==> src/rtl/song_sequencer_if.sv <==
// song_sequencer_if: run control, order-list ROM port and pattern/note outputs of the song sequencer
interface song_sequencer_if;
  logic       i_enable;
  logic       i_restart;
  logic [3:0] o_order_addr;
  logic [9:0] i_order_data;
  logic [4:0] o_new_addr;
  logic [4:0] o_new_pattern_len;
  logic       o_new_addr_valid;
  logic       o_note_stb;
  logic [3:0] o_song_pos;
  logic       o_busy;
  modport master (
    input  i_enable, i_restart, i_order_data,
    output o_order_addr, o_new_addr, o_new_pattern_len, o_new_addr_valid, o_note_stb, o_song_pos, o_busy
  );
  modport slave (
    output i_enable, i_restart, i_order_data,
    input  o_order_addr, o_new_addr, o_new_pattern_len, o_new_addr_valid, o_note_stb, o_song_pos, o_busy
  );
endinterface

==> src/rtl/song_sequencer.sv <==
// song_sequencer: walks the order list, hands each pattern to the note sequencer and emits note ticks
module song_sequencer #(
  parameter logic [15:0] TICK_DIV  = 16'd1000,
  parameter int          ORDER_LEN = 8
) (
  input logic               i_clk,
  input logic               i_rst,
  song_sequencer_if.master  bus
);
  localparam logic [1:0] IDLE  = 2'd0;
  localparam logic [1:0] FETCH = 2'd1;
  localparam logic [1:0] LOAD  = 2'd2;
  localparam logic [1:0] PLAY  = 2'd3;
  logic [1:0]  state;
  logic [3:0]  idx;
  logic [3:0]  nxt_idx;
  logic [15:0] div;
  logic [4:0]  rem;
  logic [4:0]  addr_q;
  logic [4:0]  len_q;
  logic [4:0]  len;
  logic        load_ok;
  logic        tick;
  assign len     = bus.i_order_data[9:5];
  assign nxt_idx = idx == 4'(ORDER_LEN - 1) ? 4'd0 : idx + 4'd1;
  // ROM data arrives during LOAD, so the pattern hand-off is presented combinationally in that cycle
  assign load_ok = state == LOAD && len != 5'd0 && !bus.i_restart && !i_rst;
  assign tick    = state == PLAY && bus.i_enable && div == TICK_DIV - 16'd1 && !bus.i_restart && !i_rst;
  assign bus.o_order_addr      = idx;
  assign bus.o_song_pos        = idx;
  assign bus.o_busy            = state != IDLE;
  assign bus.o_new_addr_valid  = load_ok;
  assign bus.o_note_stb        = tick;
  assign bus.o_new_addr        = load_ok ? bus.i_order_data[4:0] : addr_q;
  assign bus.o_new_pattern_len = load_ok ? len : len_q;
  // sequencing FSM: restart overrides everything but reset
  always_ff @(posedge i_clk) begin
    if (i_rst) begin
      state  <= IDLE;
      idx    <= 4'd0;
      div    <= 16'd0;
      rem    <= 5'd0;
      addr_q <= 5'd0;
      len_q  <= 5'd0;
    end else if (bus.i_restart) begin
      state <= bus.i_enable ? FETCH : IDLE;
      idx   <= 4'd0;
      div   <= 16'd0;
      rem   <= 5'd0;
    end else begin
      case (state)
        IDLE:  state <= bus.i_enable ? FETCH : IDLE;
        FETCH: state <= LOAD;
        LOAD: begin
          if (len != 5'd0) begin
            addr_q <= bus.i_order_data[4:0];
            len_q  <= len;
            rem    <= len;
            div    <= 16'd0;
            state  <= PLAY;
          end else begin
            idx   <= nxt_idx;
            state <= FETCH;
          end
        end
        PLAY: begin
          if (tick) begin
            div <= 16'd0;
            rem <= rem - 5'd1;
            if (rem == 5'd1) begin
              idx   <= nxt_idx;
              state <= FETCH;
            end
          end else if (bus.i_enable) begin
            div <= div + 16'd1;
          end
        end
      endcase
    end
  end
endmodule

==> src/flat_wrapper.sv <==
// flat-port wrapper written by rule: the top's interface ports become plain ports
module song_sequencer_flat 
#(
  parameter logic [15:0] TICK_DIV  = 16'd1000,
  parameter int          ORDER_LEN = 8
)
  (i_clk, i_rst, bus_i_enable, bus_i_restart, bus_i_order_data, bus_o_order_addr, bus_o_new_addr, bus_o_new_pattern_len, bus_o_new_addr_valid, bus_o_note_stb, bus_o_song_pos, bus_o_busy);
  song_sequencer_if bus_i ();
  input logic i_clk;
  input logic i_rst;
  input wire logic [$bits(bus_i.i_enable)-1:0] bus_i_enable;
  input wire logic [$bits(bus_i.i_restart)-1:0] bus_i_restart;
  input wire logic [$bits(bus_i.i_order_data)-1:0] bus_i_order_data;
  output wire logic [$bits(bus_i.o_order_addr)-1:0] bus_o_order_addr;
  output wire logic [$bits(bus_i.o_new_addr)-1:0] bus_o_new_addr;
  output wire logic [$bits(bus_i.o_new_pattern_len)-1:0] bus_o_new_pattern_len;
  output wire logic [$bits(bus_i.o_new_addr_valid)-1:0] bus_o_new_addr_valid;
  output wire logic [$bits(bus_i.o_note_stb)-1:0] bus_o_note_stb;
  output wire logic [$bits(bus_i.o_song_pos)-1:0] bus_o_song_pos;
  output wire logic [$bits(bus_i.o_busy)-1:0] bus_o_busy;
  assign bus_i.i_enable = bus_i_enable;
  assign bus_i.i_restart = bus_i_restart;
  assign bus_i.i_order_data = bus_i_order_data;
  assign bus_o_order_addr = bus_i.o_order_addr;
  assign bus_o_new_addr = bus_i.o_new_addr;
  assign bus_o_new_pattern_len = bus_i.o_new_pattern_len;
  assign bus_o_new_addr_valid = bus_i.o_new_addr_valid;
  assign bus_o_note_stb = bus_i.o_note_stb;
  assign bus_o_song_pos = bus_i.o_song_pos;
  assign bus_o_busy = bus_i.o_busy;
  song_sequencer #(.TICK_DIV(TICK_DIV), .ORDER_LEN(ORDER_LEN)) u_core (.i_clk(i_clk), .i_rst(i_rst), .bus(bus_i));
endmodule
==> config.mk <==
export PLATFORM = ihp-sg13g2
export DESIGN_NAME = song_sequencer_flat
export DESIGN_NICKNAME = d
export VERILOG_FILES = /design/src/rtl/song_sequencer_if.sv /design/src/rtl/song_sequencer.sv /design/src/flat_wrapper.sv
export SDC_FILE = /design/constraint.sdc
export NUM_CORES = 1
export LEC_CHECK = 0
export BUFFER_PORTS_ARGS = -buffer_cell sg13g2_buf_2
export CORE_MARGIN = 35
export CORE_UTILIZATION = 30
export CTS_BUF_LIST = sg13g2_buf_4
export CTS_CLUSTER_DIAMETER = 60
export DETAILED_ROUTE_END_ITERATION = 10
export PLACE_DENSITY = 0.47
export SLEW_MARGIN = 20
export SYNTH_ARGS = -nofsm -noshare
export SYNTH_HDL_FRONTEND = slang
export SYNTH_SLANG_ARGS = --single-unit
export TNS_END_PERCENT = 50
==> constraint.sdc <==
create_clock -name i_clk -period 3.65 [get_ports i_clk]
set_input_delay 0.365 -clock i_clk [delete_from_list [all_inputs] [get_ports i_clk]]
set_output_delay 0.365 -clock i_clk [all_outputs]
set_load 0.05 [all_outputs]
==> ihp-sg13g2_excerpts/config.mk <==
# Excerpt of ihp-sg13g2/config.mk
# A value set with ?= is a default, which the design's own settings replace.
export DONT_USE_CELLS += \
sg13g2_lgcp_1 \
sg13g2_sighold \
sg13g2_slgcp_1 \
sg13g2_dfrbp_2
export IO_PLACER_V ?= Metal2
export IO_PLACER_H ?= Metal3
export MIN_ROUTING_LAYER    ?= Metal2
export MAX_ROUTING_LAYER    ?= Metal5
==> ihp-sg13g2_excerpts/tech.lef <==
# Excerpt of ihp-sg13g2/lef/sg13g2_tech.lef
LAYER Metal2
  TYPE ROUTING ;
  DIRECTION VERTICAL ;
  PITCH 0.48 ;
  WIDTH 0.20 ;
END Metal2
LAYER Metal3
  TYPE ROUTING ;
  DIRECTION HORIZONTAL ;
  PITCH 0.42 ;
  WIDTH 0.20 ;
END Metal3
LAYER Metal4
  TYPE ROUTING ;
  DIRECTION VERTICAL ;
  PITCH 0.48 ;
  WIDTH 0.20 ;
END Metal4
LAYER Metal5
  TYPE ROUTING ;
  DIRECTION HORIZONTAL ;
  PITCH 0.42 ;
  WIDTH 0.20 ;
END Metal5
# Excerpt of ihp-sg13g2/lef/sg13g2_stdcell.lef
SITE CoreSite
  CLASS CORE ;
  SIZE 0.48 BY 3.78 ;
END CoreSite
==> ihp-sg13g2_excerpts/setRC.tcl <==
# Excerpt of ihp-sg13g2/setRC.tcl
# Resistance in kohm and capacitance in pF, per um of wire. Final timing uses extracted values instead.
set_layer_rc -layer Metal2 -resistance 2.53519E-03 -capacitance 1.69121E-04
set_layer_rc -layer Metal3 -resistance 1.54329E-03 -capacitance 1.82832E-04
set_layer_rc -layer Metal4 -resistance 6.31424E-04 -capacitance 1.66454E-04
set_layer_rc -layer Metal5 -resistance 6.84051E-04 -capacitance 8.57431E-05
set_wire_rc -signal -resistance 2.07259E-03 -capacitance 1.73072E-04
set_wire_rc -clock -resistance 2.48603E-03 -capacitance 1.44812E-04
==> ihp-sg13g2_excerpts/cells.lib <==
/* Parts of the Liberty data used for synthesis and timing (excerpt, values as in the source). It
   holds, for a selection of cell families, the type with the most instances after synthesis of run
   1. Some cells of the worst setup path after synthesis of run 1 are included. Some of that path's
   arcs have their delay table, in full. The other tables are samples, cut to their first index
   points. Other cells, attributes and tables are omitted. */
/* ihp-sg13g2/lib/sg13g2_stdcell_typ_1p20V_25C.lib */
library (sg13g2_stdcell_typ_1p20V_25C) {
  delay_model : table_lookup;
  capacitive_load_unit (1,pf);
  leakage_power_unit : "1pW";
  time_unit : "1ns";
  voltage_unit : "1V";
  nom_temperature : 25;
  nom_voltage : 1.2;
  operating_conditions (sg13g2_stdcell_typ_1p20V_25C) {
    process : 1;
    temperature : 25;
    voltage : 1.2;
  }
  power_lut_template (POWER_7x7ds1) {
    variable_1 : input_transition_time;
    variable_2 : total_output_net_capacitance;
  }
  lu_table_template (TIMING_DELAY_7x7ds1) {
    variable_1 : input_net_transition;
    variable_2 : total_output_net_capacitance;
  }
  power_lut_template (passive_POWER_7x1ds1) {
    variable_1 : input_transition_time;
  }
  cell (sg13g2_a21oi_1) {
    area : 9.072;
    cell_leakage_power : 114.477;
    pin (Y) {
      direction : "output";
      function : "!((A1*A2)+B1)";
      internal_power () {
        related_pin : "B1";
        rise_power (POWER_7x7ds1) {
          index_1 ("0.0186, 0.0966");
          index_2 ("0.001, 0.0234");
          values ( \
            "0.00220478, 0.00264468", \
            "0.00214634, 0.00240001" \
          );
        }
      }
    }
    pin (A1) {
      direction : "input";
      capacitance : 0.00301392;
      rise_capacitance : 0.00298592;
      fall_capacitance : 0.00304192;
    }
    pin (A2) {
      direction : "input";
      capacitance : 0.00304949;
      rise_capacitance : 0.00309582;
      fall_capacitance : 0.00300316;
    }
    pin (B1) {
      direction : "input";
      capacitance : 0.00287829;
      rise_capacitance : 0.0029488;
      fall_capacitance : 0.00280779;
    }
  }
  cell (sg13g2_buf_2) {
    area : 9.072;
    pin (X) {
      direction : "output";
      function : "A";
      timing () {
        related_pin : "A";
        timing_sense : positive_unate;
        timing_type : combinational;
        cell_rise (TIMING_DELAY_7x7ds1) {
          index_1 ("0.0186, 0.0966, 0.174, 0.3294, 0.6408, 1.263, 2.5074");
          index_2 ("0.001, 0.0468, 0.078, 0.1296, 0.216, 0.36, 0.6");
          values ( \
            "0.0560683, 0.126202, 0.169967, 0.241918, 0.362315, 0.562233, 0.895548", \
            "0.0935084, 0.164723, 0.20844, 0.280341, 0.400506, 0.601202, 0.934418", \
            "0.117733, 0.190429, 0.234213, 0.306203, 0.42641, 0.626761, 0.960431", \
            "0.152792, 0.229717, 0.272788, 0.344359, 0.46425, 0.664215, 0.997503", \
            "0.200937, 0.287749, 0.330368, 0.401223, 0.520785, 0.719891, 1.05289", \
            "0.26609, 0.368462, 0.411913, 0.48229, 0.601108, 0.800279, 1.13212", \
            "0.354724, 0.48041, 0.528316, 0.600564, 0.719995, 0.917843, 1.24889" \
          );
        }
      }
    }
    pin (A) {
      direction : "input";
      capacitance : 0.00261926;
      rise_capacitance : 0.002663;
      fall_capacitance : 0.00257552;
    }
  }
  cell (sg13g2_dfrbpq_1) {
    area : 48.9888;
    cell_leakage_power : 510.516;
    pin (Q) {
      direction : "output";
      function : "IQ";
    }
    pin (CLK) {
      direction : "input";
      capacitance : 0.00276968;
      rise_capacitance : 0.00296935;
      fall_capacitance : 0.00253673;
      internal_power () {
        rise_power (passive_POWER_7x1ds1) {
          index_1 ("0.0186, 0.0966");
          values ( \
            "0.0110468, 0.0106605" \
          );
        }
      }
    }
    pin (D) {
      direction : "input";
      capacitance : 0.00141962;
      rise_capacitance : 0.00140953;
      fall_capacitance : 0.00142972;
    }
    pin (RESET_B) {
      direction : "input";
      capacitance : 0.00508666;
      rise_capacitance : 0.00509659;
      fall_capacitance : 0.00507838;
    }
    ff (IQ,IQN) {
      clear : "RESET_B'";
      clocked_on : "CLK";
      next_state : "D";
    }
  }
  cell (sg13g2_nand2_1) {
    area : 7.2576;
    cell_leakage_power : 81.2456;
    pin (Y) {
      direction : "output";
      function : "!(A*B)";
    }
    pin (A) {
      direction : "input";
      capacitance : 0.00288593;
      rise_capacitance : 0.00292764;
      fall_capacitance : 0.00284422;
    }
    pin (B) {
      direction : "input";
      capacitance : 0.00297812;
      rise_capacitance : 0.00309603;
      fall_capacitance : 0.0028602;
    }
  }
  cell (sg13g2_nor2_1) {
    area : 7.2576;
    cell_leakage_power : 82.9235;
    pin (Y) {
      direction : "output";
      function : "!(A+B)";
    }
    pin (A) {
      direction : "input";
      capacitance : 0.00304068;
      rise_capacitance : 0.00301218;
      fall_capacitance : 0.00306918;
    }
    pin (B) {
      direction : "input";
      capacitance : 0.00291906;
      rise_capacitance : 0.00299277;
      fall_capacitance : 0.00284534;
    }
  }
  cell (sg13g2_or4_1) {
    area : 14.5152;
    pin (X) {
      direction : "output";
      function : "(A+B+C+D)";
      timing () {
        related_pin : "A";
        timing_sense : positive_unate;
        timing_type : combinational;
        cell_fall (TIMING_DELAY_7x7ds1) {
          index_1 ("0.0186, 0.0966, 0.174, 0.3294, 0.6408, 1.263, 2.5074");
          index_2 ("0.001, 0.0234, 0.039, 0.0648, 0.108, 0.18, 0.3");
          values ( \
            "0.186325, 0.273292, 0.314355, 0.376627, 0.47518, 0.635858, 0.90263", \
            "0.21251, 0.299456, 0.341238, 0.403, 0.501472, 0.662333, 0.928837", \
            "0.231399, 0.318971, 0.360401, 0.422785, 0.520952, 0.681753, 0.948369", \
            "0.259576, 0.349301, 0.391453, 0.454151, 0.552887, 0.713769, 0.980452", \
            "0.297874, 0.392412, 0.436033, 0.500334, 0.599201, 0.760749, 1.0277", \
            "0.342544, 0.448359, 0.494647, 0.560988, 0.661532, 0.823234, 1.09098", \
            "0.390952, 0.517973, 0.570618, 0.642783, 0.748923, 0.912335, 1.18113" \
          );
        }
      }
    }
    pin (A) {
      direction : "input";
      capacitance : 0.00258785;
      rise_capacitance : 0.00260102;
      fall_capacitance : 0.00257468;
    }
    pin (B) {
      direction : "input";
      capacitance : 0.00249715;
      rise_capacitance : 0.00253225;
      fall_capacitance : 0.00246206;
    }
    pin (C) {
      direction : "input";
      capacitance : 0.00246439;
      rise_capacitance : 0.00251537;
      fall_capacitance : 0.00241342;
    }
    pin (D) {
      direction : "input";
      capacitance : 0.00238229;
      rise_capacitance : 0.00248657;
      fall_capacitance : 0.00227801;
    }
  }
}
[Use of the excerpt's cells after synthesis of run 1]
Cells by type
  dfrbpq_1: count 37, area 1812.6 um2
  nand2_1: count 29, area 210.5 um2
  a21oi_1: count 24, area 217.7 um2
  nor2_1: count 21, area 152.4 um2
  buf_2: count 8, area 72.6 um2
  or4_1: count 4, area 58.1 um2
  types not in the excerpt (26): count 132, area 1496.8 um2
  all cells: count 255, area 4020.6 um2

[Slew, load and delay along the worst setup path after synthesis of run 1]
OpenSTA, ideal clock, no wires.
Launch
  path kind: input port to output port
  input arrival: 0.3650 ns
Arc by arc
  or4_1: pins A to X, edges fall to fall, input slew 0.0000 ns, fanout 2, load capacitance 0.0054 pF, cell delay 0.1973 ns
  o21ai_1: pins A2 to Y, edges fall to rise, input slew 0.0498 ns, fanout 1, load capacitance 0.0027 pF, cell delay 0.0822 ns
  buf_2: pins A to X, edges rise to rise, input slew 0.0677 ns, fanout 6, load capacitance 0.0208 pF, cell delay 0.1102 ns
  nor2_1: pins B to Y, edges rise to fall, input slew 0.0548 ns, fanout 2, load capacitance 0.0076 pF, cell delay 0.0504 ns
  buf_2: pins A to X, edges fall to fall, input slew 0.0373 ns, fanout 10, load capacitance 0.0950 pF, cell delay 0.1857 ns
  mux2_1: pins S to X, edges fall to rise, input slew 0.1535 ns, fanout 1, load capacitance 0.0500 pF, cell delay 0.3076 ns
At the end point
  arrival: 1.2984 ns
  data required time: 3.2850 ns
  setup slack: 1.9866 ns

==> impl_metrics.tcl, run 1 <==
set metrics [dict create \
    die_y_um 186 \
    dr.pass1.iters 4 \
    numCtsBuffers 9 \
    holdBufCountCts 0 \
    crit_type "reg2out" \
    clock-root-buffer "buf_4" \
    drt_iter0_markers 78 \
    multiInputGateArea_mm2 0.00199 \
    drv_fanout 0 \
    place_congestion 0.493 \
    drc 0 \
    fillCellCount 844 \
    leakagePower_nw 511 \
    post_drt_via_cell_ratio 5.86 \
    post-dp-hpwl_mm 6.65 \
    cp-start-kind "register" \
    dp.cells 321 \
    start_util 0.317 \
    grt-ovfl-total 0 \
    area_growth_pct 16.3 \
    vias 1951 \
    diodes 0 \
    min_period_over_period 0.557 \
    total_power_w 0.000781 \
    grt_max_degree 9 \
    holdPathStages 2 \
    layout-drive-gt1-share 0.144 \
    regArea_mm2 0.00181 \
    syn_inst 255 \
    grt_usage 0.0341 \
    cts_buffer_depth 2 \
    rows 29 \
    yosysWarnings 1 \
    rr_worst_depth 6 \
    antenna_found_initial 0 \
    cts.sinks 37 \
    crit_family "simple AND/OR/NAND/NOR gates" \
    postSynthAreaPerCell_um2 15.8 \
    ir_drop_uv 1580 \
    postCtsSetupRepairBufs 0 \
    grt_pass1_vias 1990 \
    rsz0062_at_grt "no" \
    finalHoldViolations 0 \
    port_buffers 34 \
    cts_tree "built" \
    synth_xor_area_frac 0.0469 \
    r2r_setup_slack_ns 2.02 \
    synth_compound_area_frac 0.116 \
    slowest_stage "buf_1" \
    final_cells 333 \
    fin_crit_ns 2.03 \
    dieArea_mm2 0.0345 \
    ys_types 32 \
    ys_ff_latch 37 \
    cts_resized 0 \
    cp.arrival_ns 1.67 \
    synth_comb_area_leader "simple AND/OR/NAND/NOR gates" \
    setup_viol_count_final 0 \
    maxCapViolCount 0 \
    p_per_area_mw_per_mm2 167 \
    end_kind "output port" \
    clk_pin_slew_ns 0.04 \
    synth-seq-area-share 0.451 \
    clock.fmax_mhz 492 \
    finClkSkew_ns 0.00525 \
    worstHoldPathType "in2reg" \
    setup_tns_ns 0 \
    slew_viol_final 0 \
    dieWidth_um 186 \
    relSlewSlack 0.822 \
    status "complete, no violations" \
    yosys.area_share.simple 0.274 \
    fin_nets 346 \
    worstPathMaxFanout 8 \
    syn_area_mm2 0.00402 \
    wirelength_mm 8.51 \
    tightest_slew_ns 0.447 \
    core_mm2 0.0127 \
    htree_levels 3 \
    grt_pass1_wl_mm 13.1 \
    cp.depth 6 \
    routedWlPerCell_um 25.6 \
    place_ws_ns 1.63 \
    cp.required_ns 3.28 \
    clk_latency_ns 0.23 \
    setup_ws_ns 1.62 \
    tap_cells 0 \
    critPathBufInv 2 \
    drtAntennaViolNets 0 \
    muxShareOfSynthArea 0.0587 \
    io_pins 35 \
    path_cells "nor2b_2 > o21ai_1 > nor2_1 > buf_1 > mux2_1 > buf_2" \
    crit_path_max_incr_delay_ns 0.27 \
]
==> cells by family (layout without fill, tap and decap cells) <==
| group | after synthesis | in the layout |
|---|---|---|
| and+or+nand+nor | 117 | 117 |
| AOI/OAI and AO/OA | 48 | 48 |
| DFF | 37 | 37 |
| buffers and inverters | 26 | 68 |
| xor gates and xnor gates | 13 | 13 |
| muxes | 13 | 13 |
| other | 1 | 37 |
==> placed cells by master, fill, tap and decap left out, types with 4 or more instances in the layout <==
| master | count |
|---|---|
| a21oi_1 | 24 |
| a221oi_1 | 4 |
| and2_1 | 7 |
| and3_1 | 4 |
| and4_1 | 6 |
| buf_1 | 15 |
| buf_2 | 34 |
| buf_4 | 9 |
| dfrbpq_1 | 37 |
| inv_1 | 10 |
| mux2_1 | 13 |
| nand2_1 | 29 |
| nand3_1 | 7 |
| nand4_1 | 14 |
| nor2_1 | 21 |
| nor2b_1 | 5 |
| o21ai_1 | 16 |
| or2_1 | 4 |
| or4_1 | 4 |
| tiehi | 37 |
| xor2_1 | 13 |
==> routing by layer <==
| layer | global-route usage | wire (um) |
|---|---|---|
| Metal5 | 0 | 0 |
| Metal4 | 0 | 145 |
| Metal2 | 0.0821 | 4430 |
| Metal3 | 0.0569 | 3940 |
==> cell type report <==
| class | instances | area share |
|---|---|---|
| clock buffer | 9 | 0.0279 |
| sequential | 37 | 0.388 |
| multi-input combinational | 191 | 0.426 |
| tie | 37 | 0.0574 |
| inverter | 7 | 0.00815 |
| timing repair buffer | 49 | 0.0892 |
| clock inverter | 3 | 0.00349 |
==> report_power, final <==
group          switching (W)  internal (W)   total, W
Combinational      0.0000287     0.0000114  0.0000401
Sequential        0.00000138      0.000551   0.000552
Clock              0.0000960     0.0000928   0.000189
Total               0.000126      0.000655   0.000781
==> path summary, 6_finish.rpt <==
kind,to,from
worst min-delay path,u_core.addr_q[3],i_rst
worst max-delay path,bus_o_new_pattern_len[4],u_core.state[1]
worst min register to register,u_core.bus.o_order_addr[3],u_core.bus.o_order_addr[3]
worst max register to register,u_core.bus.o_order_addr[2],u_core.state[1]
==> metrics by stage <==
step / utilization / hold WS [ns] / instance area [um2]
2_1_floorplan: - / 0.278 / 4280
3_3_place_gp: 0.357 / 0.285 / 4530
3_5_place_dp: 0.357 / 0.292 / 4530
4_1_cts: 0.369 / 0.283 / 4680
5_1_grt: 0.369 / 0.267 / 4680
6_report: 0.369 / 0.296 / 4680
==> state kept, by name, summed over array words and instances (netlist names) <==
name                     count
u_core.div                  16
u_core.addr_q                5
u_core.len_q                 5
u_core.rem                   5
u_core.bus.o_order_addr      4
u_core.state                 2
==> cells in the mapped netlist <==
master    instances  share of area
or3_1             1         0.0032
nor2_2            1         0.0027
nand2_1          29          0.052
nand3_1           7          0.016
a21oi_1          24          0.054
nand4_1          14          0.038
buf_1            10          0.018
nor4_2            1         0.0054
nor2b_1           5          0.011
nor3_1            3         0.0068
tiehi             1         0.0018
a221oi_1          4          0.014
buf_8             1         0.0059
nand3b_1          2         0.0063
and2_2            2         0.0054
a21o_1            1         0.0032
a22oi_1           3         0.0081
nor2_1           21          0.038
or4_1             4          0.014
nor4_1            3         0.0081
inv_1             7         0.0095
nor2b_2           1         0.0032
and4_1            6          0.022
mux2_1           13          0.059
and3_1            4          0.013
xor2_1           13          0.047
dfrbpq_1         37           0.45
or2_1             4         0.0090
o21ai_1          16          0.036
and2_1            7          0.016
buf_2             8          0.018
nand2b_1          2         0.0045
Power figures use the tool's default switching activity.
==> run 2, diff against run 1 <==
Clock period 3.65 ns to 2 ns, I/O delays scaled along.
==> run 2 against run 1 <==
Hold slack worse by 0.16 ns; clock power is 84% higher; critical path type unchanged; highest routed layer unchanged; combinational power is 79% higher; sequential share of layout area is 0.060 points lower; final cell count is 0.30% higher.
==> impl_metrics.tcl, run 2 (synthesized netlist as in run 1, its figures left out) <==
set metrics [dict create \
    numCtsBuffers 9 \
    grt_pass1_vias 1966 \
    power.switching_w 0.000231 \
    drt_iter0_markers 121 \
    antenna_found_initial 0 \
    relSlewSlack 0.825 \
    clockPowerShare 0.244 \
    pwr-share-seq 0.706 \
    clk_pin_slew_ns 0.04 \
    die_y_um 186 \
    tap_cells 0 \
    layout_common_cells "37 x dfrbpq_1, 37 x tiehi, 34 x buf_2" \
    htree_levels 3 \
    finClkSkew_ns 0.00496 \
    finalHoldViolations 0 \
    worstHoldPathType "in2reg" \
    cts_resized 0 \
    slew_viol_final 0 \
    crit_type "reg2out" \
    grt-ovfl-total 0 \
    drc 0 \
    slowest_stage "nand3_1" \
    area_growth_pct 16.5 \
    port_buffers 34 \
    cp.required_ns 1.80 \
    clock.fmax_mhz 578 \
    io_pins 35 \
    layout-drive-gt1-share 0.144 \
    swShare 0.162 \
    final_area_mm2 0.00468 \
    cts_tree "built" \
    grt_max_degree 9 \
    cts.sinks 37 \
    internal-power_w 0.00119 \
    path_cells "buf_1 > nand3_1 > nor2_1 > nand4_1 > inv_1 > buf_2" \
    p_per_area_mw_per_mm2 305 \
    setup_viol_count_final 0 \
    drv_fanout 0 \
    end_kind "output port" \
    p_comb_frac 0.050 \
    cts_buffer_depth 2 \
    tightest_slew_ns 0.438 \
    dieWidth_um 186 \
    vias 1899 \
    setup_tns_ns 0 \
    diodes 0 \
    total_power_w 0.00143 \
    post-dp-hpwl_mm 6.61 \
    grt_pass1_wl_mm 13.1 \
    min_period_over_period 0.866 \
    largest_reg_flops 16 \
    post_drt_via_cell_ratio 5.69 \
    ir_drop_uv 2190 \
    drtAntennaViolNets 0 \
    start_util 0.317 \
    cp.arrival_ns 1.53 \
    clock-root-buffer "buf_4" \
    fin_crit_ns 1.73 \
    post-route-util 0.369 \
    largest_register "u_core.div" \
    crit_path_max_incr_delay_ns 0.29 \
    holdBufCountCts 0 \
    status "complete, no violations" \
    dieArea_mm2 0.0345 \
    grt_usage 0.0339 \
    core_mm2 0.0127 \
    dr.pass1.iters 4 \
    wirelength_mm 8.40 \
    clk_latency_ns 0.23 \
    place_congestion 0.492 \
    rows 29 \
    routedWlPerCell_um 25.2 \
    fin_nets 347 \
    leakagePower_nw 508 \
    fillCellCount 859 \
    rsz0062_at_grt "no" \
    cp-start-kind "register" \
    worstPathMaxFanout 8 \
    maxCapViolCount 0 \
    postCtsSetupRepairBufs 0 \
    place_area_mm2 0.00454 \
]
run 2: cell count changes in the layout (fill, tap and decap cells not counted), sizes merged:
cell	change
buf	+1
run 2: cell type report:
type	instances	area (um2)	share of cell area
inverters	7	38.1	0.00813
flip-flops and latches	37	1810	0.387
clock buffers	9	131	0.0279
clock inverters	3	16.3	0.00349
tie cells	37	269	0.0573
repair buffers	50	425	0.0906
multi-input cells	191	1990	0.426
run 2: critical path: cells and delay by family (launching register included):
| family | cells | cell delay [ns] |
|---|---|---|
| buffers and inverters | 3 | 0.45 |
| flip-flops | 1 | 0.18 |
| AND/OR/NAND/NOR | 3 | 0.67 |
run 2: per-layer routing:
metal | up-vias | wire (um) | GRT usage
Metal1 | 1043 | - | -
Metal2 | 832 | 4470 | 0.0813
Metal3 | 24 | 3820 | 0.0568
Metal4 | 0 | 115 | 0
Metal5 | - | 0 | 0
run 2: power groups by stage:
stage / Sequential, W / Clock, W / Combinational [W]
final: 0.00101 / 0.000347 / 0.0000718
after global routing: 0.00101 / 0.000397 / 0.0000806
after CTS: 0.00101 / 0.000368 / 0.0000727
after detailed placement: 0.00102 / 0 / 0.0000724
after global placement: 0.00102 / 0 / 0.0000725
after floorplan: 0.00102 / 0 / 0.0000429
run 2: metrics by stage:
| step | cells | worst slack (ns) | hold slack, ns |
|---|---|---|---|
| global route | 334 | 0.128 | 0.118 |
| floorplan | 291 | 0.607 | 0.253 |
| detailed placement | 322 | 0.411 | 0.276 |
| global placement | 322 | 0.402 | 0.270 |
| CTS | 334 | 0.254 | 0.126 |
| finish | 334 | 0.269 | 0.133 |
run 2: worst paths after layout:
check	start	endpoint	slack, ns	cells past startpoint
hold / removal	i_rst	u_core.addr_q[4]	0.13	2
setup reg to reg	u_core.state[1]	u_core.bus.o_order_addr[2]	0.41	6
setup / recovery	u_core.state[1]	bus_o_note_stb	0.27	6
hold reg to reg	u_core.bus.o_order_addr[3]	u_core.bus.o_order_addr[3]	0.28	2
==> run 3, diff against run 2 <==
Clock period 2 ns to 1.8 ns, I/O delays scaled along.
==> run 3 against run 2 <==
Sequential power increased by 11%; register-to-register slack got worse by 0.04 ns; routed wire length decreased by 1.3%; highest routed layer unchanged; critical path depth unchanged; critical endpoint is now bus_o_new_addr[4].
==> impl_metrics.tcl, run 3 (synthesized netlist as in run 1, its figures left out) <==
set metrics [dict create \
    p_comb_frac 0.050 \
    die_y_um 186 \
    clock.fmax_mhz 611 \
    vias 1921 \
    place_ws_ns 0.309 \
    drtAntennaViolNets 0 \
    relSlewSlack 0.868 \
    cp.arrival_ns 1.46 \
    final_cells 337 \
    clockPowerShare 0.244 \
    dp.cells 325 \
    post_drt_via_cell_ratio 5.70 \
    core_mm2 0.0127 \
    antenna_found_initial 0 \
    grt_max_degree 9 \
    min_period_over_period 0.910 \
    clk_latency_ns 0.23 \
    cts_buffer_depth 2 \
    start_util 0.317 \
    swShare 0.164 \
    htree_levels 3 \
    drv_fanout 0 \
    worstPathMaxFanout 7 \
    setup_viol_count_final 0 \
    grt_usage 0.0343 \
    io_pins 35 \
    dr.pass1.iters 4 \
    rows 29 \
    drc 0 \
    grt_pass1_wl_mm 13.3 \
    final_area_mm2 0.00471 \
    post-route-util 0.371 \
    power.switching_w 0.000260 \
    holdBufCountCts 0 \
    p_per_area_mw_per_mm2 337 \
    worstHoldPathType "in2reg" \
    wirelength_mm 8.29 \
    pwr-share-seq 0.705 \
    tap_cells 0 \
    routedWlPerCell_um 24.6 \
    leakagePower_nw 504 \
    tightest_slew_ns 0.331 \
    cp.required_ns 1.62 \
    status "complete, no violations" \
    dieWidth_um 186 \
    cp-start-kind "register" \
    grt_pass1_vias 2009 \
    fin_nets 350 \
    place_area_mm2 0.00456 \
    slew_viol_final 0 \
    port_buffers 34 \
    clock-root-buffer "buf_4" \
    area_growth_pct 17.1 \
    setup_tns_ns 0 \
    clk_pin_slew_ns 0.04 \
    crit_type "reg2out" \
    postCtsSetupRepairBufs 0 \
    layout-drive-gt1-share 0.145 \
    dieArea_mm2 0.0345 \
    cts.sinks 37 \
    cts_tree "built" \
    internal-power_w 0.00133 \
    diodes 0 \
    largest_register "u_core.div" \
    largest_reg_flops 16 \
    grt-ovfl-total 0 \
    end_kind "output port" \
    numCtsBuffers 9 \
    finalHoldViolations 0 \
    maxCapViolCount 0 \
    rsz0062_at_grt "no" \
    layout_common_cells "37 x dfrbpq_1, 37 x tiehi, 35 x buf_2" \
    ir_drop_uv 4180 \
    r2r_setup_slack_ns 0.37 \
    drt_iter0_markers 92 \
    place_congestion 0.494 \
    fin_crit_ns 1.64 \
    post-dp-hpwl_mm 6.51 \
    finClkSkew_ns 0.00327 \
    setup_ws_ns 0.162 \
]
==> run 3: changes by cell type in the layout (fill, tap and decap cells not counted), sizes merged <==
cell,previous run,this run
buf,59,62
==> run 3: final cells by class <==
class | instances | area [um2]
sequential | 37 | 1810
clock inverter | 3 | 16.3
multi-input combinational | 191 | 1990
clock buffer | 9 | 131
tie | 37 | 269
fill | 851 | 7970
inverter | 7 | 38.1
timing repair buffer | 53 | 448
==> run 3: per-stage QoR <==
stage / hold WS [ns] / power (W)
after floorplan: 0.233 / 0.00118
final: 0.123 / 0.00159
after global routing: 0.117 / 0.00165
after global placement: 0.271 / 0.00121
after CTS: 0.115 / 0.00160
after detailed placement: 0.275 / 0.00121
==> run 3: power by group through the flow <==
stage                     sequential [W]  combinational (W)  clock, W
after floorplan                  0.00113          0.0000476         0
after global placement           0.00113          0.0000801         0
after detailed placement         0.00113          0.0000803         0
after CTS                        0.00112          0.0000805  0.000405
after global routing             0.00112          0.0000905  0.000438
final                            0.00112          0.0000802  0.000388
==> run 3: final timing paths <==
path	start	endpoint	cells after the start
setup / recovery	u_core.state[1]	bus_o_new_addr[4]	6
hold / removal	bus_i_order_data[1]	u_core.addr_q[1]	3
setup reg to reg	u_core.state[1]	u_core.bus.o_order_addr[2]	8
hold reg to reg	u_core.bus.o_order_addr[3]	u_core.bus.o_order_addr[3]	2
==> run 3: repair_timing <==
item / CTS / global route
setup endpoints to repair: 0 / 6
resized for setup: 0 / 1
endpoints found under the hold margin: 0 / 0
==> run 3: worst max-delay path, stage by stage, from the launching register on <==
cell and delay (ns):
dfrbpq_1 0.23, nor2b_2 0.21, o21ai_1 0.09, nor2_1 0.18, buf_2 0.19, mux2_1 0.19
buf_2 0.14
==> run 3: layer usage <==
metal   wire, um  global-route usage  vias up  share of wire
Metal3      3730              0.0560       24           0.45
Metal1         -                   -     1050              -
Metal4        81                   0        0         0.0098
Metal2      4480              0.0842      847           0.54
Metal5         0                   0        -              0
